`config.mk`:
```
export PLATFORM = ihp-sg13g2
export DESIGN_NAME = queue_issue
export DESIGN_NICKNAME = d
export VERILOG_FILES = /design/src/rtl/queue_pkg.sv /design/src/rtl/queue_issue_select.sv /design/src/rtl/queue_issue.sv
export SDC_FILE = /design/constraint.sdc
export NUM_CORES = 1
export LEC_CHECK = 0
export BUFFER_PORTS_ARGS = -buffer_cell sg13g2_buf_2
export CELL_PAD_IN_SITES_DETAIL_PLACEMENT = 1
export CELL_PAD_IN_SITES_GLOBAL_PLACEMENT = 1
export CORE_MARGIN = 20
export CORE_UTILIZATION = 38
export CTS_CLUSTER_SIZE = 6
export DETAILED_ROUTE_END_ITERATION = 8
export PLACE_DENSITY = 0.88
export SLEW_MARGIN = 20
export SYNTH_ARGS = -nofsm -noshare
export SYNTH_HDL_FRONTEND = slang
export SYNTH_SLANG_ARGS = --single-unit
```
`constraint.sdc`:
```
create_clock -name i_clk -period 1.6 [get_ports i_clk]
set_input_delay 0.16 -clock i_clk [delete_from_list [all_inputs] [get_ports i_clk]]
set_output_delay 0.16 -clock i_clk [all_outputs]
set_load 0.02 [all_outputs]
```
`src/rtl/queue_pkg.sv`:
```
// queue_pkg: shared occupancy-width helper and slot index type for queue and queue_issue (supports Size up to MAX_SIZE)
package queue_pkg;
  localparam int MAX_SIZE = 16;
  typedef logic [$clog2(MAX_SIZE)-1:0] slot_idx_t;
  function automatic int size_w(input int size);
    return $clog2(size + 1);
  endfunction
endpackage

```
`src/rtl/queue_issue_select.sv`:
```
// queue_issue_select: combinational prefix-count pairing of candidate slots to free ports (cand, free -> sel_valid, sel_idx, pop; QUEUE_ISSUE_IN_ORDER_EN keeps only the leading run of candidates)
module queue_issue_select
  import queue_pkg::*;
#(
  parameter int Size      = 4,
  parameter int Consumers = 2
) (
  input  logic [Size-1:0]                 cand,
  input  logic [Consumers-1:0]            free,
  output logic [Consumers-1:0]            sel_valid,
  output slot_idx_t [Consumers-1:0]       sel_idx,
  output logic [Size-1:0]                 pop
);
  logic [Size-1:0] c;
  int nf;
  int nc;
  int prank [Consumers];
  always_comb begin
    c = cand;
`ifdef QUEUE_ISSUE_IN_ORDER_EN
    for (int s = 1; s < Size; s++) c[s] = c[s] & c[s-1];
`else
`endif
    nf = 0;
    nc = 0;
    pop = '0;
    sel_valid = '0;
    sel_idx = '0;
    for (int p = 0; p < Consumers; p++) begin
      prank[p] = nf;
      nf = nf + int'(free[p]);
    end
    for (int s = 0; s < Size; s++) begin
      pop[s] = c[s] && (nc < nf);
      for (int p = 0; p < Consumers; p++) begin
        if (c[s] && free[p] && prank[p] == nc) begin
          sel_valid[p] = 1'b1;
          sel_idx[p] = slot_idx_t'(s);
        end
      end
      nc = nc + int'(c[s]);
    end
  end
endmodule

```
`src/rtl/queue_issue.sv`:
```
// queue_issue: oldest-first issue picker popping queue slots (i_size, i_data, i_eligible -> o_pop) onto registered consumer ports (o_valid, o_data, i_accept); QUEUE_ISSUE_IN_ORDER_EN selects program-order issue
module queue_issue
  import queue_pkg::*;
#(
  parameter int  Size      = 4,
  parameter type T         = logic [3:0],
  parameter int  Consumers = 2
) (
  input  logic                      i_clk,
  input  logic                      i_rst_n,
  input  logic [size_w(Size)-1:0]   i_size,
  input  T [Size-1:0]               i_data,
  input  logic [Size-1:0]           i_eligible,
  output logic [Size-1:0]           o_pop,
  output logic [Consumers-1:0]      o_valid,
  output T [Consumers-1:0]          o_data,
  input  logic [Consumers-1:0]      i_accept
);
  logic [Size-1:0] cand;
  logic [Size-1:0] pop;
  logic [Consumers-1:0] free;
  logic [Consumers-1:0] sel_valid;
  slot_idx_t [Consumers-1:0] sel_idx;
  T [Consumers-1:0] nxt_data;
  assign free = ~o_valid | i_accept;
  assign o_pop = i_rst_n ? pop : '0;
  for (genvar s = 0; s < Size; s++) begin : g_cand
    assign cand[s] = i_eligible[s] && (s < int'(i_size));
  end
  queue_issue_select #(.Size(Size), .Consumers(Consumers)) u_select (
    .cand      (cand),
    .free      (free),
    .sel_valid (sel_valid),
    .sel_idx   (sel_idx),
    .pop       (pop)
  );
  always_comb begin
    nxt_data = o_data;
    for (int p = 0; p < Consumers; p++)
      for (int s = 0; s < Size; s++)
        if (sel_valid[p] && sel_idx[p] == slot_idx_t'(s)) nxt_data[p] = i_data[s];
  end
  always_ff @(posedge i_clk) begin
    if (!i_rst_n) begin
      o_valid <= '0;
      o_data <= '0;
    end else begin
      for (int p = 0; p < Consumers; p++) begin
        if (free[p]) begin
          o_valid[p] <= sel_valid[p];
          o_data[p] <= nxt_data[p];
        end
      end
    end
  end
endmodule
```
`ihp-sg13g2_excerpts/config.mk`:
```
# From ihp-sg13g2/config.mk (excerpt)
# The design's config.mk overrides what is set with ?=.
export DONT_USE_CELLS += \
sg13g2_lgcp_1 \
sg13g2_sighold \
sg13g2_slgcp_1 \
sg13g2_dfrbp_2
export IO_PLACER_V ?= Metal2
export IO_PLACER_H ?= Metal3
export CORE_MARGIN ?= 17.5
export PLACE_DENSITY ?= 0.65
export MIN_ROUTING_LAYER    ?= Metal2
export MAX_ROUTING_LAYER    ?= Metal5
```
`ihp-sg13g2_excerpts/tech.lef`:
```
# From ihp-sg13g2/lef/sg13g2_tech.lef (excerpt)
LAYER Metal1
  TYPE ROUTING ;
  DIRECTION HORIZONTAL ;
  PITCH 0.42 ;
  WIDTH 0.16 ;
END Metal1
LAYER Metal2
  TYPE ROUTING ;
  DIRECTION VERTICAL ;
  PITCH 0.48 ;
  WIDTH 0.20 ;
END Metal2
LAYER Metal3
  TYPE ROUTING ;
  DIRECTION HORIZONTAL ;
  PITCH 0.42 ;
  WIDTH 0.20 ;
END Metal3
LAYER Metal4
  TYPE ROUTING ;
  DIRECTION VERTICAL ;
  PITCH 0.48 ;
  WIDTH 0.20 ;
END Metal4
LAYER Metal5
  TYPE ROUTING ;
  DIRECTION HORIZONTAL ;
  PITCH 0.42 ;
  WIDTH 0.20 ;
END Metal5
# From ihp-sg13g2/lef/sg13g2_stdcell.lef (excerpt)
SITE CoreSite
  CLASS CORE ;
  SIZE 0.48 BY 3.78 ;
END CoreSite
```
`ihp-sg13g2_excerpts/setRC.tcl`:
```
# From ihp-sg13g2/setRC.tcl (excerpt)
# Resistance in kohm and capacitance in pF, per um of wire. Final timing uses extracted values instead.
set_layer_rc -layer Metal2 -resistance 2.53519E-03 -capacitance 1.69121E-04
set_layer_rc -layer Metal3 -resistance 1.54329E-03 -capacitance 1.82832E-04
set_layer_rc -layer Metal4 -resistance 6.31424E-04 -capacitance 1.66454E-04
set_layer_rc -layer Metal5 -resistance 6.84051E-04 -capacitance 8.57431E-05
set_wire_rc -signal -resistance 2.07259E-03 -capacitance 1.73072E-04
set_wire_rc -clock -resistance 2.48603E-03 -capacitance 1.44812E-04
```
`ihp-sg13g2_excerpts/cells.lib`:
```
/* Excerpt of the cell library that the flow read, with its values unchanged. Cells: for some kinds
   of gate, the type with the most total area after synthesis of the first run. Some cells of the
   worst setup path after layout of the first run are included. Delay tables are given for some arcs
   of that path, cut to the rows and columns near its slews and loads. Of an arc's conditions, only
   those that set its delay on the path are kept. Other cells, attributes and tables are omitted. */
/* ihp-sg13g2/lib/sg13g2_stdcell_typ_1p20V_25C.lib */
library (sg13g2_stdcell_typ_1p20V_25C) {
  delay_model : table_lookup;
  capacitive_load_unit (1,pf);
  leakage_power_unit : "1pW";
  time_unit : "1ns";
  voltage_unit : "1V";
  input_threshold_pct_fall : 50;
  input_threshold_pct_rise : 50;
  nom_temperature : 25;
  nom_voltage : 1.2;
  output_threshold_pct_fall : 50;
  output_threshold_pct_rise : 50;
  slew_lower_threshold_pct_fall : 20;
  slew_lower_threshold_pct_rise : 20;
  slew_upper_threshold_pct_fall : 80;
  slew_upper_threshold_pct_rise : 80;
  operating_conditions (sg13g2_stdcell_typ_1p20V_25C) {
    process : 1;
    temperature : 25;
    voltage : 1.2;
  }
  lu_table_template (TIMING_DELAY_7x7ds1) {
    variable_1 : input_net_transition;
    variable_2 : total_output_net_capacitance;
  }
  cell (sg13g2_a221oi_1) {
    area : 14.5152;
    cell_leakage_power : 157.856;
    pin (Y) {
      direction : "output";
      function : "!((A1*A2)+(B1*B2)+C1)";
      timing () {
        related_pin : "C1";
        timing_sense : negative_unate;
        timing_type : combinational;
        when : "(A1 * !A2 * !B1 * !B2)";
        cell_fall (TIMING_DELAY_7x7ds1) {
          index_1 ("0.0186, 0.0966, 0.174, 0.3294");
          index_2 ("0.001, 0.0234");
          values ( \
            "0.0250417, 0.0765425", \
            "0.0502378, 0.123184", \
            "0.0638506, 0.158274", \
            "0.0816278, 0.211206" \
          );
        }
      }
    }
    pin (A1) {
      direction : "input";
      capacitance : 0.00296655;
      rise_capacitance : 0.00294125;
      fall_capacitance : 0.00299185;
    }
    pin (A2) {
      direction : "input";
      capacitance : 0.00300247;
      rise_capacitance : 0.00305076;
      fall_capacitance : 0.00295419;
    }
    pin (B1) {
      direction : "input";
      capacitance : 0.00292453;
      rise_capacitance : 0.00291621;
      fall_capacitance : 0.00293285;
    }
    pin (B2) {
      direction : "input";
      capacitance : 0.00302059;
      rise_capacitance : 0.00308525;
      fall_capacitance : 0.00295594;
    }
    pin (C1) {
      direction : "input";
      capacitance : 0.0028559;
      rise_capacitance : 0.00293337;
      fall_capacitance : 0.00277843;
    }
  }
  cell (sg13g2_buf_1) {
    area : 7.2576;
    pin (X) {
      direction : "output";
      function : "A";
      timing () {
        related_pin : "A";
        timing_sense : positive_unate;
        timing_type : combinational;
        cell_fall (TIMING_DELAY_7x7ds1) {
          index_1 ("0.0186, 0.0966");
          index_2 ("0.001, 0.0234");
          values ( \
            "0.0526983, 0.107891", \
            "0.0854813, 0.142136" \
          );
        }
      }
    }
    pin (A) {
      direction : "input";
      capacitance : 0.00226339;
      rise_capacitance : 0.00229273;
      fall_capacitance : 0.00223405;
    }
  }
  cell (sg13g2_dfrbpq_1) {
    area : 48.9888;
    cell_leakage_power : 510.516;
    pin (Q) {
      direction : "output";
      function : "IQ";
      timing () {
        related_pin : "CLK";
        timing_sense : non_unate;
        timing_type : rising_edge;
        cell_rise (TIMING_DELAY_7x7ds1) {
          index_1 ("0.0186, 0.0966");
          index_2 ("0.001, 0.0234, 0.039");
          values ( \
            "0.156312, 0.221556, 0.264872", \
            "0.193883, 0.259702, 0.303134" \
          );
        }
      }
    }
    pin (CLK) {
      direction : "input";
      capacitance : 0.00276968;
      rise_capacitance : 0.00296935;
      fall_capacitance : 0.00253673;
    }
    pin (D) {
      direction : "input";
      capacitance : 0.00141962;
      rise_capacitance : 0.00140953;
      fall_capacitance : 0.00142972;
    }
    pin (RESET_B) {
      direction : "input";
      capacitance : 0.00508666;
      rise_capacitance : 0.00509659;
      fall_capacitance : 0.00507838;
    }
    ff (IQ,IQN) {
      clear : "RESET_B'";
      clocked_on : "CLK";
      next_state : "D";
    }
  }
  cell (sg13g2_nand3_1) {
    area : 9.072;
    cell_leakage_power : 87.1848;
    pin (Y) {
      direction : "output";
      function : "!(A*B*C)";
      timing () {
        related_pin : "A";
        timing_sense : negative_unate;
        timing_type : combinational;
        cell_fall (TIMING_DELAY_7x7ds1) {
          index_1 ("0.0966, 0.174, 0.3294, 0.6408");
          index_2 ("0.001, 0.0234, 0.039");
          values ( \
            "0.0694206, 0.217081, 0.310674", \
            "0.0856332, 0.252329, 0.347774", \
            "0.108146, 0.311207, 0.416124", \
            "0.140848, 0.401689, 0.527262" \
          );
        }
      }
    }
    pin (A) {
      direction : "input";
      capacitance : 0.00287977;
      rise_capacitance : 0.00291574;
      fall_capacitance : 0.0028438;
    }
    pin (B) {
      direction : "input";
      capacitance : 0.00300949;
      rise_capacitance : 0.00311491;
      fall_capacitance : 0.00290407;
    }
    pin (C) {
      direction : "input";
      capacitance : 0.00297917;
      rise_capacitance : 0.00310025;
      fall_capacitance : 0.00285809;
    }
  }
  cell (sg13g2_nor2b_1) {
    area : 9.072;
    pin (Y) {
      direction : "output";
      function : "!(A+!B_N)";
      timing () {
        related_pin : "B_N";
        timing_sense : positive_unate;
        timing_type : combinational;
        cell_rise (TIMING_DELAY_7x7ds1) {
          index_1 ("0.0186, 0.0966");
          index_2 ("0.001, 0.0234, 0.039");
          values ( \
            "0.0718906, 0.203199, 0.292994", \
            "0.105429, 0.236985, 0.327056" \
          );
        }
      }
    }
    pin (A) {
      direction : "input";
      capacitance : 0.00292348;
      rise_capacitance : 0.00299738;
      fall_capacitance : 0.00284958;
    }
    pin (B_N) {
      direction : "input";
      capacitance : 0.00226593;
      rise_capacitance : 0.00229613;
      fall_capacitance : 0.00223574;
    }
  }
  cell (sg13g2_o21ai_1) {
    area : 9.072;
    cell_leakage_power : 126.64;
    pin (Y) {
      direction : "output";
      function : "!((A1+A2)*B1)";
      timing () {
        related_pin : "A1";
        timing_sense : negative_unate;
        timing_type : combinational;
        cell_fall (TIMING_DELAY_7x7ds1) {
          index_1 ("0.0966, 0.174");
          index_2 ("0.001, 0.0234");
          values ( \
            "0.0732122, 0.176555", \
            "0.089886, 0.206298" \
          );
        }
      }
    }
    pin (A1) {
      direction : "input";
      capacitance : 0.00337155;
      rise_capacitance : 0.00346418;
      fall_capacitance : 0.00327892;
    }
    pin (A2) {
      direction : "input";
      capacitance : 0.0033406;
      rise_capacitance : 0.00352754;
      fall_capacitance : 0.00315366;
    }
    pin (B1) {
      direction : "input";
      capacitance : 0.00320963;
      rise_capacitance : 0.00329962;
      fall_capacitance : 0.00311964;
    }
  }
}
```
# Cells and area after synthesis of the first run, for the excerpt's cell types
# synth_cell_usage
cell,n,area_um2
dfrbpq_1,10,489.9
o21ai_1,19,172.4
a221oi_1,10,145.2
nand3_1,14,127.0
buf_1,5,36.3
nor2b_1,4,36.3
other types (22),84,812.7
all cells,146,1819.7

# Cell delays on the worst setup path of the routed design of the first run
# Loads are pin plus wire capacitance. Wire resistance can move a delay away from a plain table lookup.
# layout_path_start
path_type,register -> register
launch_clock_arrival_ns,0.1640
# layout_path_arcs
cell,pins,edges,input_wire_delay_ns,input_slew_ns,fanout,output_load_pF,arc_delay_ns
dfrbpq_1,CLK -> Q,rise -> rise,0.0000,0.0608,3,0.0107,0.2051
nor2b_1,B_N -> Y,rise -> rise,0.0000,0.0529,6,0.0367,0.2943
nand3_1,A -> Y,rise -> fall,0.0008,0.3118,1,0.0064,0.1535
a221oi_1,B2 -> Y,fall -> rise,0.0001,0.1190,1,0.0056,0.1837
o21ai_1,A1 -> Y,rise -> fall,0.0001,0.1405,2,0.0100,0.1270
buf_1,A -> X,fall -> fall,0.0001,0.0857,4,0.0152,0.1167
o21ai_1,A2 -> Y,fall -> rise,0.0001,0.0565,1,0.0088,0.1290
a221oi_1,C1 -> Y,rise -> fall,0.0002,0.1218,1,0.0038,0.0647
# layout_path_end
arrival_time_ns,1.4395
t_required_ns,1.6386
setup_slack_ns,0.1991

==> impl_metrics.toml, run 1 <==
[global_route]
grt_usage_pct = 6.26
antenna_found_initial = 0
grt_remaining_overflow = 0
grt_pass1_vias = 1287
grt_max_degree = 9
grt_pass1_wl_um = 8460

[logic_synthesis]
yosys.area_share.simple_pct = 34.9
yosysUniqueCellTypes = 28
synth-seq-cells = 10
ys.flop_type = "dfrbpq_1"
syn_area_um2 = 1820
synth_top_area_share_pct = 26.9
netlist_top_cells_count = "o21ai_1 (19), nand3_1 (14), nor2_1 (11), nor3_1 (11)"
yosysWarnings = 1
synth.most_common_cell = "o21ai_1"
synth-compound-area-share_pct = 26.3
muxShareOfSynthArea_pct = 3.99
yosys.area.top_type = "dfrbpq_1"
synthXorXnorAreaFrac_pct = 1.60
synth.avg_cell_area_um2 = 12.5
postSynthCellCount = 146
synth_comb_area_leader = "simple AND/OR/NAND/NOR gates"
ys_seq_area_share_pct = 26.9
synthTopCellsByArea = "dfrbpq_1 (27%), o21ai_1 (9.5%), a221oi_1 (8.0%)"

[cts]
htreeDepth = 1
cts.repair.resized = 0
cts_hold_buf = 0
clock_latency_ns = 0.16
cts_buffers = 3
cts_tree = "done"
clockBufferDepth = 2
clkTransAtPathRegs_ns = 0.06
cts.sinks = 10
cts_root_buf = "buf_2"
postCtsSetupBuffers = 0

[drt]
post-route-drc-count = 0
avgRoutedWirePerCell_um = 26.8
vias = 1278
drt_iter0_drc = 87
via_per_inst = 6.36
routed_wl_um = 5380
ant_nets = 0
dr.pass1.iters = 4

[die]
tap_cells = 0
die_height_um = 109
dieArea_um2 = 11900
placementRows = 17
start_util_pct = 41.3
io_pins = 41
core_area_um2 = 4410
die_w_um = 109

[worst_setup_path]
critPathLaunchType = "flip-flop"
path_cells = "nor2b_1 -> nand3_1 -> a221oi_1 -> o21ai_1 -> buf_1 -> o21ai_1 -> a221oi_1"
crit_path_max_fanout = 6
critical_path.top_delay_family = "compound AO/OA/AOI/OAI gates"
cp-end-kind = "flip-flop"
critPathBufInv = 1
slowest_stage = "nor2b_1"
arrival_ns = 1.44
critPathKind = "reg2reg"
critPathRequiredTime_ns = 1.64
worst_path_largest_cell_delay_ns = 0.29

[cells_and_area]
layoutNonFillerInstCount = 201
drive_gt1_share_pct = 22.4
final_nets = 230
diodes = 0
utilization_pct = 51.7
area_growth_pct = 25.2

[place]
portBuffers = 40
gp_congestion = 0.582
dp.cells = 198
hpwl_um = 4700

[timing]
fin_skew_ns = 0.00182
worst_pin_slew_ns = 0.352
rsz0062_at_grt = "false"
slew_headroom_pct = 86.0
finalSetupViolCount = 0
fin_crit_ns = 1.40
clock.fmax_mhz = 714
fin_crit_sh_pct = 87.6
hold_viol_final = 0
drv_fanout = 0
finalSetupTns_ns = 0
maxSlewViolCount = 0

[hold_path]
hold_path_class = "in2reg"

[run_status]
status = "finished, final reports clean"

[power_and_ir_drop]
ir_drop_v = 0.00146
p_leak_nw = 119
cellPowerDensity_nw_per_um2 = 305
p_total_mw = 0.694

[flow_run]
maxCapViolations = 0
[worst paths after layout]
check        slack (ns)        from        end  depth (start not counted)
max                0.20  o_valid[0]  o_data[4]                          7
min                0.18  i_data[13]  o_data[1]                          3
max reg2reg        0.20  o_valid[0]  o_data[4]                          7
min reg2reg        0.31   o_data[6]  o_data[6]                          2
[layout by cell type (no fill, tap or decap), types with 7 or more instances in the layout]
master,synthesis,layout
nand2_1,9,9
dfrbpq_1,10,10
a221oi_1,10,10
o21ai_1,19,19
nor3_1,11,11
nand2b_1,9,9
a21oi_1,7,7
inv_1,7,7
tiehi,1,10
nand3_1,14,14
buf_2,1,43
buf_1,5,10
nor2_1,11,11
[registers in the layout, summed over array words and instances, names as in the netlist]
register and cells:
o_valid 2, o_data 8
[per-layer routing]
metal / part of all wire [%] / track usage (%) / routed length, um
Metal4: 3.7 / 0.400 / 197
Metal5: 0 / 0 / 0
Metal3: 40 / 8.77 / 2160
Metal2: 56 / 17.0 / 3020
[logic make-up (layout without fill, tap and decap cells)]
kind of cell | after synthesis | in the layout
DFF | 10 | 10
muxes | 4 | 4
xor gates and xnor gates | 2 | 2
and+or+nand+nor | 71 | 71
buffers and inverters | 14 | 60
AOI/OAI and AO/OA | 44 | 44
other | 1 | 10
[report_power, final]
part / switching, mW / total, mW / internal [mW]
Combinational: 0.133 / 0.223 / 0.0906
Clock: 0.0546 / 0.0921 / 0.0374
Sequential: 0.00828 / 0.379 / 0.371
[stage by stage]
step | hold slack (ns) | worst slack [ns] | instance area [um^2]
floorplan | 0.251 | 0.287 | 1890
global placement | 0.292 | 0.265 | 2250
detailed placement | 0.300 | 0.212 | 2250
CTS | 0.175 | 0.220 | 2280
global route | 0.183 | 0.111 | 2280
finish | 0.179 | 0.199 | 2280
[tightest hold or removal path, delay by kind of cell]
kind / cells / cell delay, ns
AND/OR/NAND/NOR: 2 / 0.09
buffers and inverters: 1 / 0.06
[final cells by class]
type	count	area, um^2
clock buffers	3	27.2
multi-input cells	121	1220
repair buffers	50	435
inverters	7	38.1
tie cells	10	72.6
fillers	356	2130
flip-flops and latches	10	490
(Power assumes the default switching activity.)
==> inputs of run 2 (changes only) <==
--- a/config.mk
+++ b/config.mk
@@ -12,7 +12,8 @@
 export CORE_UTILIZATION = 38
 export CTS_CLUSTER_SIZE = 6
 export DETAILED_ROUTE_END_ITERATION = 8
-export PLACE_DENSITY = 0.88
+export GPL_TIMING_DRIVEN = 0
+export PLACE_DENSITY_LB_ADDON = 0.1
 export SLEW_MARGIN = 20
 export SYNTH_ARGS = -nofsm -noshare
 export SYNTH_HDL_FRONTEND = slang
==> impl_metrics.toml, run 2 (synthesis results as in run 1) <==
[drt]
avgRoutedWirePerCell_um = 26.1
post-route-drc-count = 0
drt_iter0_drc = 82
via_per_inst = 6.14
wl_metal2_um = 2870
routed_wl_um = 5370
dr_wl_metal4_um = 296
dr.pass1.iters = 4
ant_nets = 0
vias = 1264
metal3WireLength_um = 2200

[die]
die_w_um = 109
tap_cells = 0
die_height_um = 109
start_util_pct = 41.3
dieArea_um2 = 11900
core_area_um2 = 4410
io_pins = 41
placementRows = 17

[worst_setup_path]
critPathKind = "reg2reg"
arrival_ns = 1.52
regToRegStartpoint = "o_valid[0]"
crit_path_max_fanout = 8
r2r_slack_ns = 0.12
critPathRequiredTime_ns = 1.65
r2r-end = "o_data[3]"
critPathLaunchType = "flip-flop"
r2r_cells = 8
cp-end-kind = "flip-flop"

[cts]
clockBufferDepth = 2
clkTransAtPathRegs_ns = 0.06
htreeDepth = 1
cts_buffers = 3
cts.sinks = 10
clock_latency_ns = 0.16
cts_root_buf = "buf_2"
cts_tree = "done"
cts_hold_buf = 0

[hold_path]
hold_path_class = "in2reg"
hold_depth = 3
holdPathEnd = "o_data[1]"
hold_start = "i_data[13]"

[global_route]
grt_remaining_overflow = 0
grt_max_degree = 9
antenna_found_initial = 0
grt_pass1_vias = 1285
grt_usage_pct = 6.18
grt_pass1_wl_um = 8320

[timing]
fin_skew_ns = 0.00590
finalSetupTns_ns = 0
clock.fmax_mhz = 677
finalSetupViolCount = 0
slew_headroom_pct = 88.2
fin_crit_ns = 1.48
fin_crit_sh_pct = 92.4
drv_fanout = 0
rsz0062_at_grt = "false"
worst_pin_slew_ns = 0.297
hold_viol_final = 0
maxSlewViolCount = 0

[cells_and_area]
final_nets = 235
largestRegisters = "o_data x8, o_valid x2"
area_growth_pct = 28.2
layout_commonest_cell = "buf_2"
largest-register = "o_data"
largest_register_ffs = 8
diodes = 0
layout_common_cells = "buf_2 (42), o21ai_1 (19), buf_1 (15), nand3_1 (14)"
drive_gt1_share_pct = 22.3

[run_status]
status = "finished, final reports clean"

[place]
portBuffers = 38
hpwl_um = 4510
gp_congestion = 0.526

[power_and_ir_drop]
p_leak_nw = 120
ir_drop_v = 0.00321
p_total_mw = 0.698
cellPowerDensity_nw_per_um2 = 299

[flow_run]
maxCapViolations = 0
run 2: changes by cell type in the layout (fill, tap and decap cells not counted):
cell,delta
nor2b_2,+1
buf_2,-1
buf_8,+1
nor2b_1,-1
buf_1,+5
run 2: stage by stage:
stage / std cells / area, um^2 / setup WS [ns] / hold WS (ns) / utilization [%]
after floorplan: 155 / 1890 / 0.287 / 0.251 / -
after global placement: 193 / 2230 / 0.0371 / 0.288 / 50.6
after detailed placement: 201 / 2290 / -0.148 / 0.295 / 51.9
after CTS: 204 / 2320 / 0.0268 / 0.162 / 52.5
after global routing: 206 / 2330 / 0.00439 / 0.163 / 52.9
final: 206 / 2330 / 0.122 / 0.178 / 52.9
run 2: worst max-delay path, cell delays in order (launching register included):
cell      delay, ns
dfrbpq_1       0.20
nand2b_1       0.06
buf_1          0.10
buf_1          0.17
nand4_1        0.32
mux2_1         0.21
nand2b_1       0.09
a221oi_1       0.13
nor3_1         0.07
run 2: how the worst max path moves through the flow:
stage	start	endpoint	slack (ns)	cells after the start
3_5_place_dp	i_size[2]	o_data[4]	-0.15	8
5_1_grt	o_valid[0]	o_data[3]	0.004	8
3_3_place_gp	i_size[1]	o_data[5]	0.04	7
6_report	o_valid[0]	o_data[3]	0.12	8
4_1_cts	i_size[2]	o_pop[3]	0.03	8
2_1_floorplan	i_size[2]	o_data[4]	0.29	7
run 2: per-layer routing:
layer / vias to the layer above / GRT usage [%] / part of all wire (%)
Metal3: 51 / 9.07 / 41
Metal2: 563 / 15.8 / 53
Metal4: 0 / 0.760 / 5.5
Metal5: - / 0 / 0
Metal1: 650 / - / -
run 2: repair_timing:
action / in CTS / in global routing
endpoints found under the setup margin: 0 / 9
gates resized for setup: 0 / 1
setup buffers: 0 / 2
run 2: cell type report:
| cell class | count | area (um^2) |
|---|---|---|
| Sequential cell | 10 | 490 |
| Timing Repair Buffer | 48 | 417 |
| Clock buffer | 3 | 27.2 |
| Inverter | 7 | 38.1 |
| Multi-Input combinational cell | 121 | 1220 |
| Tie cell | 10 | 72.6 |
| Fill cell | 343 | 2080 |
| Buffer | 7 | 68.9 |
run 2: power breakdown:
group / total, mW / switching, mW / internal [mW]
registers: 0.378 / 0.00778 / 0.371
logic: 0.228 / 0.133 / 0.0950
clock network: 0.0911 / 0.0536 / 0.0374
==> inputs of run 3 (changes only) <==
--- a/config.mk
+++ b/config.mk
@@ -8,8 +8,8 @@
 export BUFFER_PORTS_ARGS = -buffer_cell sg13g2_buf_2
 export CELL_PAD_IN_SITES_DETAIL_PLACEMENT = 1
 export CELL_PAD_IN_SITES_GLOBAL_PLACEMENT = 1
-export CORE_MARGIN = 20
-export CORE_UTILIZATION = 38
+export CORE_MARGIN = 17
+export CORE_UTILIZATION = 33
 export CTS_CLUSTER_SIZE = 6
 export DETAILED_ROUTE_END_ITERATION = 8
 export GPL_TIMING_DRIVEN = 0
==> impl_metrics.toml, run 3 (synthesis results as in run 1) <==
[timing]
slew_headroom_pct = 87.5
finalSetupViolCount = 0
rsz0062_at_grt = "false"
fin_skew_ns = 0.000768
drv_fanout = 0
fin_crit_sh_pct = 91.2
hold_viol_final = 0
worst_pin_slew_ns = 0.313
fin_crit_ns = 1.46
finalSetupTns_ns = 0
clock.fmax_mhz = 686
maxSlewViolCount = 0

[drt]
drt_iter0_drc = 62
post-route-drc-count = 0
via_per_inst = 5.99
ant_nets = 0
routed_wl_um = 5370
avgRoutedWirePerCell_um = 26.0
vias = 1239
dr.pass1.iters = 4

[cts]
cts_buffers = 3
cts_root_buf = "buf_4"
cts_tree = "done"
clkTransAtPathRegs_ns = 0.04
htreeDepth = 1
cts.sinks = 10
clock_latency_ns = 0.17
clockBufferDepth = 2

[power_and_ir_drop]
combPwrFrac_pct = 31.3
cellPowerDensity_nw_per_um2 = 311
p_leak_nw = 169
switching_share_pct = 27.0
p_total_mw = 0.736
p_clk_share_pct = 16.9
ir_drop_v = 0.00559
p_int_mw = 0.537
power_switching_mw = 0.199
seqPwrFrac_pct = 51.8

[flow_run]
maxCapViolations = 0

[worst_setup_path]
arrival_ns = 1.48
critPathRequiredTime_ns = 1.63
cp-end-kind = "flip-flop"
crit_path_max_fanout = 8
critPathLaunchType = "input pin"
critPathKind = "in2reg"

[cells_and_area]
largestRegisters = "o_data x8, o_valid x2"
fillers = 439
final_nets = 236
fin_area_um2 = 2360
largest_register_ffs = 8
largest-register = "o_data"
layout_common_cells = "buf_2 (39), o21ai_1 (19), buf_1 (15), nand3_1 (14)"
area_growth_pct = 29.9
diodes = 0
drive_gt1_share_pct = 22.7
layout_commonest_cell = "buf_2"

[global_route]
grt_remaining_overflow = 0
grt_max_degree = 9
antenna_found_initial = 0
grt_usage_pct = 6.24
grt_pass1_wl_um = 8470
grt_pass1_vias = 1323

[die]
start_util_pct = 34.3
die_height_um = 108
die_w_um = 108
dieArea_um2 = 11700
tap_cells = 0
io_pins = 41
core_area_um2 = 5310
placementRows = 19

[run_status]
status = "finished, final reports clean"

[place]
placed_cell_area_um2 = 2290
hpwl_um = 4540
gp_congestion = 0.506
portBuffers = 38

[hold_path]
hold_path_class = "in2reg"
run 3: cell types whose count changed in the layout (fill, tap and decap cells not counted), sizes merged:
cell | previous run | this run
buf | 58 | 59
run 3: layer usage:
layer   vias up  global-route usage [%]  wire [um]
Metal1      655                       -          -
Metal4        0                       0         80
Metal5        -                       0          0
Metal3       26                    8.81       2080
Metal2      558                    17.3       3210
run 3: area by class of cell:
class / instances / area, um^2 / area share (%)
Timing Repair Buffer: 49 / 432 / 18.3
Tie cell: 10 / 72.6 / 3.07
Sequential cell: 10 / 490 / 20.7
Inverter: 7 / 38.1 / 1.61
Buffer: 7 / 68.9 / 2.92
Clock buffer: 3 / 43.5 / 1.84
Multi-Input combinational cell: 121 / 1220 / 51.6
run 3: worst max-delay path: stages:
cell and delay, ns:
buf_8 0.06, buf_1 0.12, o21ai_1 0.21, nand3_1 0.19, a221oi_1 0.20, o21ai_1 0.21
nor2b_2 0.17, a221oi_1 0.17
run 3: worst paths after layout:
kind	startpoint	end	slack (ns)	cells past startpoint
worst max-delay path	i_size[2]	o_data[5]	0.14	8
worst min register to register	o_data[7]	o_data[7]	0.30	2
worst max register to register	o_valid[0]	o_data[1]	0.15	8
worst min-delay path	i_data[15]	o_data[3]	0.18	3
run 3: power by group through the flow:
stage	logic, mW	clock network, mW	registers [mW]
after CTS	0.229	0.128	0.381
after detailed placement	0.227	0	0.385
after global placement	0.217	0	0.384
after floorplan	0.122	0	0.400
final	0.231	0.124	0.381
after global routing	0.256	0.137	0.383
run 3: repair_timing:
item / CTS / global route
pin swaps: 1 / 1
resized for setup: 0 / 1
hold endpoints to repair: 0 / 0
setup endpoints to repair: 4 / 8
cloned: 0 / 0
hold buffers: 0 / 0
setup buffers: 2 / 1
run 3: stage by stage:
| stage | cells | setup WS [ns] | util [%] | hold WS (ns) |
|---|---|---|---|---|
| CTS | 206 | 0.0929 | 44.2 | 0.174 |
| detailed placement | 201 | -0.207 | 43.1 | 0.293 |
| global placement | 193 | -0.0176 | 42.0 | 0.289 |
| global route | 207 | 0.0156 | 44.5 | 0.181 |
| floorplan | 155 | 0.287 | - | 0.251 |
| finish | 207 | 0.141 | 44.5 | 0.179 |
